## src/rtl/cpu_pkg.sv

```systemverilog
// rtl/cpu_pkg.sv - shared CPU constants, PC-select encodings and fetch-state type
package cpu_pkg;

  localparam int XLEN = 64;
  localparam int ILEN = 32;

  localparam logic [1:0] PS_HOLD = 2'd0;
  localparam logic [1:0] PS_INC  = 2'd1;
  localparam logic [1:0] PS_REG  = 2'd2;
  localparam logic [1:0] PS_BR   = 2'd3;

  typedef enum logic [1:0] {
    ST_FETCH = 2'd0,
    ST_READY = 2'd1,
    ST_FAULT = 2'd2
  } fetch_state_t;

endpackage

```

## src/rtl/pc_next.sv

```systemverilog
// rtl/pc_next.sv - combinational next-PC selector and adders
module pc_next
  import cpu_pkg::*;
(
  input  logic [XLEN-1:0] pc,
  input  logic [1:0]      ps,
  input  logic            pc_sel,
  input  logic [XLEN-1:0] constant,
  input  logic [XLEN-1:0] reg_a,
  output logic [XLEN-1:0] next_pc
);

  // Select the candidate PC; the branch offset is a word count, hence the shift by 2
  always_comb begin
    next_pc = pc;
    case (ps)
      PS_INC:  next_pc = pc + 64'd4;
      PS_REG:  next_pc = reg_a;
      PS_BR:   next_pc = pc_sel ? (pc + (constant << 2)) : reg_a;
      default: next_pc = pc;
    endcase
  end

endmodule

```

## src/rtl/fetch_unit.sv

```systemverilog
// rtl/fetch_unit.sv - instruction fetch stage: PC register, fetch FSM, instruction register
module fetch_unit
  import cpu_pkg::*;
#(
  parameter logic [XLEN-1:0] RESET_PC = '0
) (
  input  logic            clock,
  input  logic            reset,
  input  logic [1:0]      PS,
  input  logic            PCSel,
  input  logic [XLEN-1:0] constant,
  input  logic [XLEN-1:0] reg_a,
  input  logic            pc_update,
  input  logic            EN_PC,
  output logic [XLEN-1:0] imem_addr,
  output logic            imem_req,
  input  logic            imem_ack,
  input  logic [ILEN-1:0] imem_rdata,
  output logic [ILEN-1:0] I,
  output logic            instr_valid,
  output logic [XLEN-1:0] pc,
  output logic [XLEN-1:0] pc_link,
  output logic            fault,
  output logic [31:0]     retired
);

  fetch_state_t    state;
  fetch_state_t    state_next;
  logic [XLEN-1:0] pc_q;
  logic [ILEN-1:0] instr_q;
  logic            valid_q;
  logic            req_q;
  logic [31:0]     retired_q;
  logic [XLEN-1:0] next_pc;
  logic            ack_fire;
  logic            update_fire;
  logic            misaligned;

  pc_next u_pc_next (
    .pc       (pc_q),
    .ps       (PS),
    .pc_sel   (PCSel),
    .constant (constant),
    .reg_a    (reg_a),
    .next_pc  (next_pc)
  );

  // An ack only counts while our own request is up, so a stale ack after reset is dropped
  assign ack_fire    = (state == ST_FETCH) && req_q && imem_ack;
  assign update_fire = (state == ST_READY) && pc_update && (PS != PS_HOLD);
  assign misaligned  = |next_pc[1:0];

  assign imem_addr   = pc_q;
  assign imem_req    = req_q;
  assign I           = instr_q;
  assign instr_valid = valid_q;
  assign pc          = pc_q;
  assign pc_link     = EN_PC ? (pc_q + 64'd4) : '0;
  assign retired     = retired_q;

  // Fetch state register
  always_ff @(posedge clock or negedge reset) begin
    if (!reset) begin
      state <= ST_FETCH;
    end else begin
      state <= state_next;
    end
  end

  // Next-state decode and fault flag
  always_comb begin
    state_next = state;
    fault      = 1'b0;
    case (state)
      ST_FETCH: if (ack_fire) state_next = ST_READY;
      ST_READY: if (update_fire) state_next = misaligned ? ST_FAULT : ST_FETCH;
      ST_FAULT: begin
        state_next = ST_FAULT;
        fault      = 1'b1;
      end
      default:  state_next = ST_FETCH;
    endcase
  end

  // PC, instruction register, request and retire counter
  always_ff @(posedge clock or negedge reset) begin
    if (!reset) begin
      pc_q      <= RESET_PC;
      instr_q   <= '0;
      valid_q   <= 1'b0;
      req_q     <= 1'b0;
      retired_q <= '0;
    end else begin
      if (ack_fire) begin
        instr_q <= imem_rdata;
        valid_q <= 1'b1;
        req_q   <= 1'b0;
      end else if (state == ST_FETCH) begin
        // Raises the request in the first cycle after reset release
        req_q <= 1'b1;
      end
      if (update_fire) begin
        pc_q      <= next_pc;
        valid_q   <= 1'b0;
        retired_q <= retired_q + 32'd1;
        req_q     <= !misaligned;
      end
    end
  end

endmodule

```

## config.mk

```make
export PLATFORM = asap7
export DESIGN_NAME = fetch_unit
export DESIGN_NICKNAME = d
export VERILOG_FILES = /design/src/rtl/cpu_pkg.sv /design/src/rtl/pc_next.sv /design/src/rtl/fetch_unit.sv
export SDC_FILE = /design/constraint.sdc
export NUM_CORES = 1
export LEC_CHECK = 0
export ABC_AREA = 1
export BUFFER_PORTS_ARGS = -buffer_cell BUFx4_ASAP7_75t_R
export CAP_MARGIN = 20
export CORE_ASPECT_RATIO = 1.75
export CORE_MARGIN = 1.5
export CORE_UTILIZATION = 45
export CORNER = BC
export DETAILED_ROUTE_END_ITERATION = 10
export PLACE_DENSITY_LB_ADDON = 0.12
export SYNTH_ARGS = -nofsm -noshare
export SYNTH_HDL_FRONTEND = slang
export SYNTH_HIERARCHICAL = 1
export SYNTH_MINIMUM_KEEP_SIZE = 0
export SYNTH_SLANG_ARGS = --single-unit
export TNS_END_PERCENT = 5
```

## constraint.sdc

```tcl
# times in ps, capacitances in fF
create_clock -name clock -period 255 [get_ports clock]
set_input_delay 25.5 -clock clock [delete_from_list [all_inputs] [get_ports clock]]
set_output_delay 25.5 -clock clock [all_outputs]
set_load 10 [all_outputs]
```

==> metrics.yaml, run 1 <==
start_kind: "flop"
fmax_ghz: 3.31
ys_top_cells_by_area: "DFFASRHQNx1 (16%), NOR2x1 (11%), OAI21x1 (9.8%), AOI21x1 (8.9%), NAND2x1 (8.2%)"
yosys.cell_count.top_type: "NOR2x1"
m4_usage_pct: 3.28
placed_cells: 3963
cts_sinks: 132
hold_slack_ps: 2.55
drive_above_1_share_pct: 43.7
violations: "negative setup slack"
rsz0062_at_grt: "true"
tightest_slew_ps: 150
post-dp-hpwl_um: 10300
wl_per_cell_um: 2.84
synthCells: 2891
max-slew-margin-rel_pct: 53.2
clock_skew_ps: 11.3
num_io_pins: 427
drc_errors: 0
clk_latency_ps: 71
worst_path_max_delay_cell: "DFFASRHQNx1"
setup_violations: 108
worst_slack_ps: -47.0
ant_nets: 0
outcome: "finished, violations left"
cts_made_buffers: 17
grt_pass1_vias: 28051
cts_tree: "done"
core_area_um2: 709
diodes: 0
power.leakage_nw: 274
via_count: 30436
die_h_um: 38.4
nNetsFinal: 4096
netlist-cell-type-count: 45
netlist.area_leader.share_pct: 15.5
die_x_um: 23.2
async_reset_ff_share_pct: 100
firstDrtPassIters: 4
grt_remaining_overflow: 0
p_clk_share_pct: 7.6
path_cells: "BUFx3 > OR4x1 > NOR2x2 > NAND2x1 > NOR2x2 > AO21x1 > NOR2x1 > BUFx4"
netlist_top_cells_count: "NOR2x1 (404), INVx1 (333), NAND2x1 (302), OAI21x1 (270), AOI21x1 (246)"
path_max_fanout: 6
fin_util_pct: 61.3
power_frac_seq_pct: 9.3
reg2regPathDepth: 14
grt_max_degree: 57
finalCritPeriodShare_pct: 118
worstPathArrival_ps: 277
post-synth-top-area-cell: "DFFASRHQNx1"
grtUsageTotal_pct: 15.7
gp_congestion: 0.630
syn2layout_area_growth_pct: 34.8
fp.dieArea_um2: 891
place.port_buffers: 424
critical_path_class: "flop to primary output"
power.density_nw_per_um2: 34300
swShare_pct: 54.4
hold_viol_final: 0
rows: 130
power_frac_comb_pct: 83.0
drt_iter0_drc: 427
min_path_type: "input pin to flop"
fin_setup_tns_ps: -3116
routed_wl_um: 11900
cp.required_ps: 230
period_needed_ps: 302
path_clk_slew_ps: 11
use_m3_pct: 34.6
critPathMaxStageDelay_ps: 44
synth.avg_cell_area_um2: 0.111
htreeDepth: 4
power_switching_mw: 8.09
clockBufferDepth: 2
drv_cap: 0
syn-cell-area_um2: 322
vdd_drop_max_uv: 13000
start_util_pct: 45.4
instances_no_fill: 4200
grt_pass1_wl_um: 17000
yosysSeqAreaShare_pct: 15.5
cts-root-buf: "BUFx8"
globalRoute.busiestLayer: "M3"
drv_slew: 0
p_int_mw: 6.79
hold_depth: 5
m2_usage_pct: 32.2
synth.ff_latch_count: 132
cp_common_cell: "NOR2x2"
cp-end-kind: "primary output"
yosysWarnings: 33
synth_ff_type: "DFFASRHQNx1"
viasPerCell: 7.25
==> critical path, delay by kind of cell (launching register included) <==
kind | cells | cell delay (ps)
compound gates | 1 | 18
buf+inv | 2 | 47
flops | 1 | 44
simple gates | 5 | 99
==> state kept, by name, summed over array words and instances, names as in the netlist <==
name,cells
retired,32
state,2
I,32
imem_req,1
imem_addr,64
instr_valid,1
==> path summary, 6_finish.rpt <==
| check | startpoint | endpoint | slack, ps |
|---|---|---|---|
| worst max-delay path | imem_addr[2] | pc_link[61] | -47 |
| worst min-delay path | reg_a[46] | imem_addr[46] | 3 |
| worst max register to register | imem_addr[13] | imem_addr[27] | -36 |
| worst min register to register | retired[24] | retired[24] | 46 |
| max in group asynchronous | reset | retired[13] | 149 |
| min in group asynchronous | reset | imem_addr[32] | 15 |
==> what timing repair did <==
item / 4_1_cts / 5_1_grt
hold buffers: 126 / 19
hold endpoints to repair: 136 / 19
endpoints found under the setup margin: 112 / 112
gates resized for setup: 151 / 46
pin swaps: 59 / 62
setup buffers: 26 / 34
==> kinds of logic after synthesis <==
logic type / synth area share [%]
XOR/XNOR: 7.57
other: 0.0136
flip-flops: 15.5
AND/OR/NAND/NOR: 36.9
AO/OA/AOI/OAI: 29.3
buffers and inverters: 10.6
adder cells (fa/ha/maj): 0.0634
==> layout make-up <==
class | count | area [um^2]
clock buffer | 22 | 6.20
multi-input combinational | 2194 | 241
timing repair buffer | 1084 | 105
inverter | 366 | 17.7
tap | 260 | 7.58
tie | 132 | 5.77
sequential | 132 | 50.0
clock inverter | 10 | 0.846
fill | 4013 | 275
==> cells in the final DEF (no fill, tap or decap), types with 65 or more instances in the layout <==
| cell type | netlist | final |
|---|---|---|
| AO21x1 | 223 | 219 |
| BUFx6f | 35 | 103 |
| DFFASRHQNx1 | 132 | 132 |
| AOI21x1 | 246 | 246 |
| BUFx2 | 138 | 146 |
| NOR2x1 | 404 | 379 |
| TIEHIx1 | 1 | 132 |
| OAI21x1 | 270 | 270 |
| BUFx4 | 1 | 377 |
| NOR2x2 | 68 | 93 |
| BUFx3 | 14 | 449 |
| NAND2x1 | 302 | 286 |
| INVx2 | 29 | 86 |
| XOR2x2 | 106 | 106 |
| INVx1 | 333 | 264 |
| NAND2x2 | 73 | 89 |
| AND2x2 | 87 | 84 |
| AND3x1 | 70 | 65 |
==> power groups by stage <==
stage	Sequential (mW)	Combinational, mW	Clock (mW)
detailed placement	1.41	11.7	0
floorplan	1.51	8.42	0
global placement	1.40	11.7	0
finish	1.39	12.4	1.14
CTS	1.39	12.1	1.14
global route	1.40	12.7	1.17
==> metrics by stage <==
stage / power [mW] / setup slack, ps / instance area (um^2)
final: 14.9 / -47.0 / 434
after global routing: 15.3 / -55.8 / 434
after CTS: 14.6 / -55.3 / 428
after detailed placement: 13.2 / -20.8 / 405
after global placement: 13.1 / -17.7 / 405
after floorplan: 9.94 / -37.2 / 329
==> routing by layer <==
metal  wire length, um  up-vias
M3                6220     2120
M6                   5        2
M1                   -    11292
M4                1250      282
M2                3810    16734
M5                 625        6
M7                   0        -
Note: power is estimated with default switching activity, not from simulation.
==> inputs of run 2 (changes only) <==
- SETUP_SLACK_MARGIN: default -> 10.0
- clock period: 255 -> 253 ps (I/O delays scaled with it)
==> metrics.yaml, run 2 (synthesis results as in run 1) <==
outcome: "finished, violations left"
violations: "negative setup slack"
min_from: "reg_a[51]"
grt_remaining_overflow: 0
grt_pass1_vias: 28152
final_cell_mix: "BUFx3 (460), NOR2x1 (390), BUFx4 (367)"
place_ws_ps: -25.3
grt_pass1_wl_um: 17100
path_max_fanout: 6
viasPerCell: 7.30
start_kind: "flop"
place.port_buffers: 424
reg2reg_to: "imem_addr[58]"
setup_violations: 111
largest_reg_flops: 64
firstDrtPassIters: 4
start_util_pct: 45.4
grt_max_degree: 47
holdPathEnd: "imem_addr[51]"
diodes: 0
cts_tree: "done"
core_area_um2: 709
drive_above_1_share_pct: 43.3
period_needed_ps: 308
p_total_mw: 14.9
gp_congestion: 0.627
reg2regPathDepth: 14
path_clk_slew_ps: 14
hold_depth: 5
drc_errors: 0
clockBufferDepth: 2
wl_m2_um: 3730
grtUsageTotal_pct: 15.8
fin_util_pct: 61.1
nNetsFinal: 4085
vdd_drop_max_uv: 14200
clock_skew_ps: 10.2
cp-end-kind: "primary output"
critical_path_class: "flop to primary output"
cts_made_buffers: 17
ant_nets: 0
drv_slew: 0
seq_area_um2: 50.0
filler_cell_count: 3996
hold_viol_final: 0
fmax_ghz: 3.24
htreeDepth: 4
worstPathArrival_ps: 283
max-slew-margin-rel_pct: 52.5
min_path_type: "input pin to flop"
die_x_um: 23.2
crit-reg2reg-launch: "imem_addr[4]"
syn2layout_area_growth_pct: 34.4
wl_per_cell_um: 2.87
num_io_pins: 427
power.leakage_nw: 273
rows: 130
cts-root-buf: "BUFx8"
tightest_slew_ps: 152
fp.dieArea_um2: 891
drt_iter0_drc: 360
power.density_nw_per_um2: 34500
clk_latency_ps: 66
via_count: 30590
route.m3.wl_um: 6300
drv_cap: 0
die_h_um: 38.4
worst_slack_ps: -55.3
cp.required_ps: 228
post-dp-hpwl_um: 10400
routed_wl_um: 12000
rsz0062_at_grt: "true"
cts_sinks: 132
multi_input_area_um2: 241
wl_m4_um: 1350
final_common_cell: "BUFx3"
finalCritPeriodShare_pct: 122
rrSetupSlack_ps: -40
[run 2: critical path, cell delays in order, from the launching register on]
cell and delay, ps:
DFFASRHQNx1 44, BUFx3 20, OR4x1 35, NOR2x2 21, BUFx3 20, NAND2x2 8
NOR2x2 15, AO21x1 17, NOR2x1 12, BUFx6f 18
[run 2: cell type report]
| type | instances | share of cell area, % |
|---|---|---|
| timing repair buffer | 1073 | 23.9 |
| inverter | 366 | 4.09 |
| sequential | 132 | 11.6 |
| clock buffer | 21 | 1.44 |
| multi-input combinational | 2194 | 55.6 |
| tap | 260 | 1.75 |
| tie | 132 | 1.33 |
| clock inverter | 11 | 0.293 |
[run 2: layer usage]
layer | up-vias | GRT usage, % | part of all wire (%)
M1 | 11271 | - | -
M2 | 16787 | 31.0 | 31
M3 | 2239 | 35.2 | 53
M4 | 281 | 4.31 | 11
M5 | 6 | 5.27 | 4.9
M6 | 6 | 0.0211 | 0.0083
M7 | - | 0.334 | 0.25
[run 2: per-stage QoR]
stage	hold slack [ps]	setup TNS, ps	std cells	cell area [um^2]
after floorplan	8.40	-1576	3022	329
after global placement	45.1	-724	3978	405
after detailed placement	45.5	-926	3978	405
after CTS	0.0651	-4244	4168	429
after global routing	0.824	-4800	4189	433
final	5.03	-4029	4189	433
[run 2: timing repair]
| action | in CTS | in global routing |
|---|---|---|
| setup buffers | 22 | 20 |
| hold buffers | 136 | 1 |
| resized for setup | 153 | 50 |
| hold endpoints to repair | 120 | 1 |
| pin swaps | 60 | 52 |
| setup endpoints to repair | 117 | 117 |
[run 2: worst max path at each step]
stage	start	to	slack, ps
after floorplan	imem_addr[2]	imem_addr[30]	-39
after global placement	imem_addr[13]	imem_addr[50]	-22
after detailed placement	imem_addr[13]	imem_addr[50]	-25
after CTS	imem_addr[13]	pc_link[34]	-62
after global routing	imem_addr[3]	pc_link[45]	-63
final	imem_addr[3]	pc_link[45]	-55
[run 2: where the power goes]
part	total, mW	switching [mW]	internal [mW]
Combinational	12.4	7.46	4.89
Clock	1.19	0.443	0.743
Sequential	1.41	0.259	1.15
==> inputs of run 3 (changes only) <==
- ABC_AREA: 1 -> 0
- MAX_ROUTING_LAYER: default -> M5
==> metrics.yaml, run 3 <==
rsz0062_at_grt: "true"
start_kind: "flop"
place.port_buffers: 424
setup_violations: 113
die_x_um: 20.4
cts-root-buf: "BUFx8"
outcome: "finished, violations left"
post-dp-hpwl_um: 6890
core_area_um2: 524
wl_m4_um: 919
swShare_pct: 46.9
htreeDepth: 4
path_clk_slew_ps: 10
wl_m2_um: 2860
clock_skew_ps: 6.58
filler_cell_count: 2927
final_common_cell: "BUFx3"
grtUsageTotal_pct: 18.8
p_int_mw: 6.40
placed_cells: 3057
viasPerCell: 7.35
power_frac_comb_pct: 79.3
fin_setup_tns_ps: -7556
clk_latency_ps: 62
die_h_um: 33.4
nNetsFinal: 3107
critical_path_class: "flop to flop"
netlist-cell-type-count: 45
route.m3.wl_um: 4260
drv_cap: 0
drive_above_1_share_pct: 56.9
async_reset_ff_share_pct: 100
grt_pass1_wl_um: 12300
place_ws_ps: -88.1
hold_viol_final: 0
path_max_fanout: 4
fp.dieArea_um2: 679
power.density_nw_per_um2: 35800
fmax_ghz: 2.85
via_count: 23325
largest_reg_flops: 64
yosysWarnings: 33
min_path_type: "input pin to flop"
worst_slack_ps: -97.3
yosysSeqAreaShare_pct: 21.1
grt_pass1_vias: 21512
crit-reg2reg-launch: "imem_addr[5]"
worstPathArrival_ps: 394
cp-end-kind: "flop"
rows: 112
drv_slew: 0
netlist.area_leader.share_pct: 21.1
fin_util_pct: 64.3
drt_iter0_drc: 533
violations: "negative setup slack"
synthCells: 2029
fin_area_um2: 337
netlist_top_cells_count: "AO21x1 (319), AND2x2 (270), BUFx2 (157), AND3x1 (154), INVx1 (153)"
cp.required_ps: 297
post-synth-top-area-cell: "DFFASRHQNx1"
syn2layout_area_growth_pct: 42.0
start_util_pct: 45.2
max-slew-margin-rel_pct: 47.7
vdd_drop_max_uv: 9840
finalCritPeriodShare_pct: 138
power.leakage_nw: 233
diodes: 0
ant_nets: 0
clockBufferDepth: 2
wl_per_cell_um: 2.64
tightest_slew_ps: 167
gp_congestion: 0.676
synth.ff_latch_count: 132
firstDrtPassIters: 4
cts_tree: "done"
synth.avg_cell_area_um2: 0.117
routed_wl_um: 8380
startpoint: "imem_addr[5]"
p_clk_share_pct: 9.4
period_needed_ps: 350
grt_remaining_overflow: 0
power_switching_mw: 5.66
num_io_pins: 427
min_from: "reg_a[2]"
instances_no_fill: 3175
power_frac_seq_pct: 11.4
cts_made_buffers: 17
syn-cell-area_um2: 237
grt_max_degree: 65
final_cell_mix: "BUFx3 (415), BUFx4 (368), AO21x1 (309)"
drc_errors: 0
ys_top_cells_by_area: "DFFASRHQNx1 (21%), AO21x1 (12%), AND2x2 (10%), XOR2x2 (8.4%), AND3x1 (5.7%)"
yosys.cell_count.top_type: "AO21x1"
place_area_um2: 318
synth_ff_type: "DFFASRHQNx1"
cts_sinks: 132
[run 3: final cells by class]
type                       instances  area [um^2]  area share (%)
tie                              132         5.77            1.71
inverter                         153         6.90            2.05
timing repair buffer             951         93.4            27.7
clock inverter                    13         2.41           0.714
multi-input combinational       1551          166            49.3
tap                              224         6.53            1.94
clock buffer                      19         5.72            1.70
sequential                       132         50.0            14.9
[run 3: critical path, cell delays in order (launching register included)]
cell         delay [ps]
DFFASRHQNx1          42
BUFx3                17
INVx2                 6
AND4x2               25
AND4x1               28
AND5x2               30
AND4x1               28
AND5x2               27
AND2x4               16
AND4x2               31
AND4x2               29
XOR2x1               16
AO221x1              22
AO21x1               14
[run 3: final timing paths]
path / cells past startpoint / slack [ps] / to
max: 13 / -97 / imem_addr[58]
min: 3 / 6 / imem_addr[2]
max reg2reg: 13 / -97 / imem_addr[58]
min reg2reg: 2 / 50 / retired[24]
max in group asynchronous: 4 / 191 / retired[15]
min in group asynchronous: 4 / 14 / imem_addr[46]
[run 3: repair_timing]
action	4_1_cts	5_1_grt
endpoints found under the hold margin	63	0
gates resized for setup	158	13
hold buffers	71	0
pin swaps	97	48
endpoints found under the setup margin	123	124
setup buffers	12	3
[run 3: logic make-up after synthesis]
group / share of synthesized area [%]
and+or+nand+nor: 29.6
DFF: 21.1
other: 0.0184
xor gates and xnor gates: 13.2
adders and majority gates: 3.24
AOI/OAI and AO/OA: 23.4
buffers and inverters: 9.48
[run 3: power groups by stage]
stage / sequential, mW / combinational (mW) / clock, mW
floorplan: 1.45 / 6.59 / 0
global placement: 1.38 / 9.28 / 0
detailed placement: 1.38 / 9.32 / 0
CTS: 1.37 / 9.53 / 1.13
global route: 1.39 / 9.80 / 1.16
finish: 1.37 / 9.56 / 1.13
[run 3: per-layer routing]
metal / up-vias / GRT usage, % / share of wire, %
M1: 8684 / - / -
M2: 12668 / 31.0 / 34
M3: 1743 / 31.6 / 51
M4: 230 / 3.27 / 11
M5: 0 / 4.05 / 4.0
M6: 0 / - / 0
M7: - / - / 0
[run 3: metrics by stage]
step	power, mW	hold WS, ps
6_report	12.1	5.63
5_1_grt	12.4	2.75
4_1_cts	12.0	0.898
2_1_floorplan	8.03	8.40
3_3_place_gp	10.7	37.3
3_5_place_dp	10.7	37.6
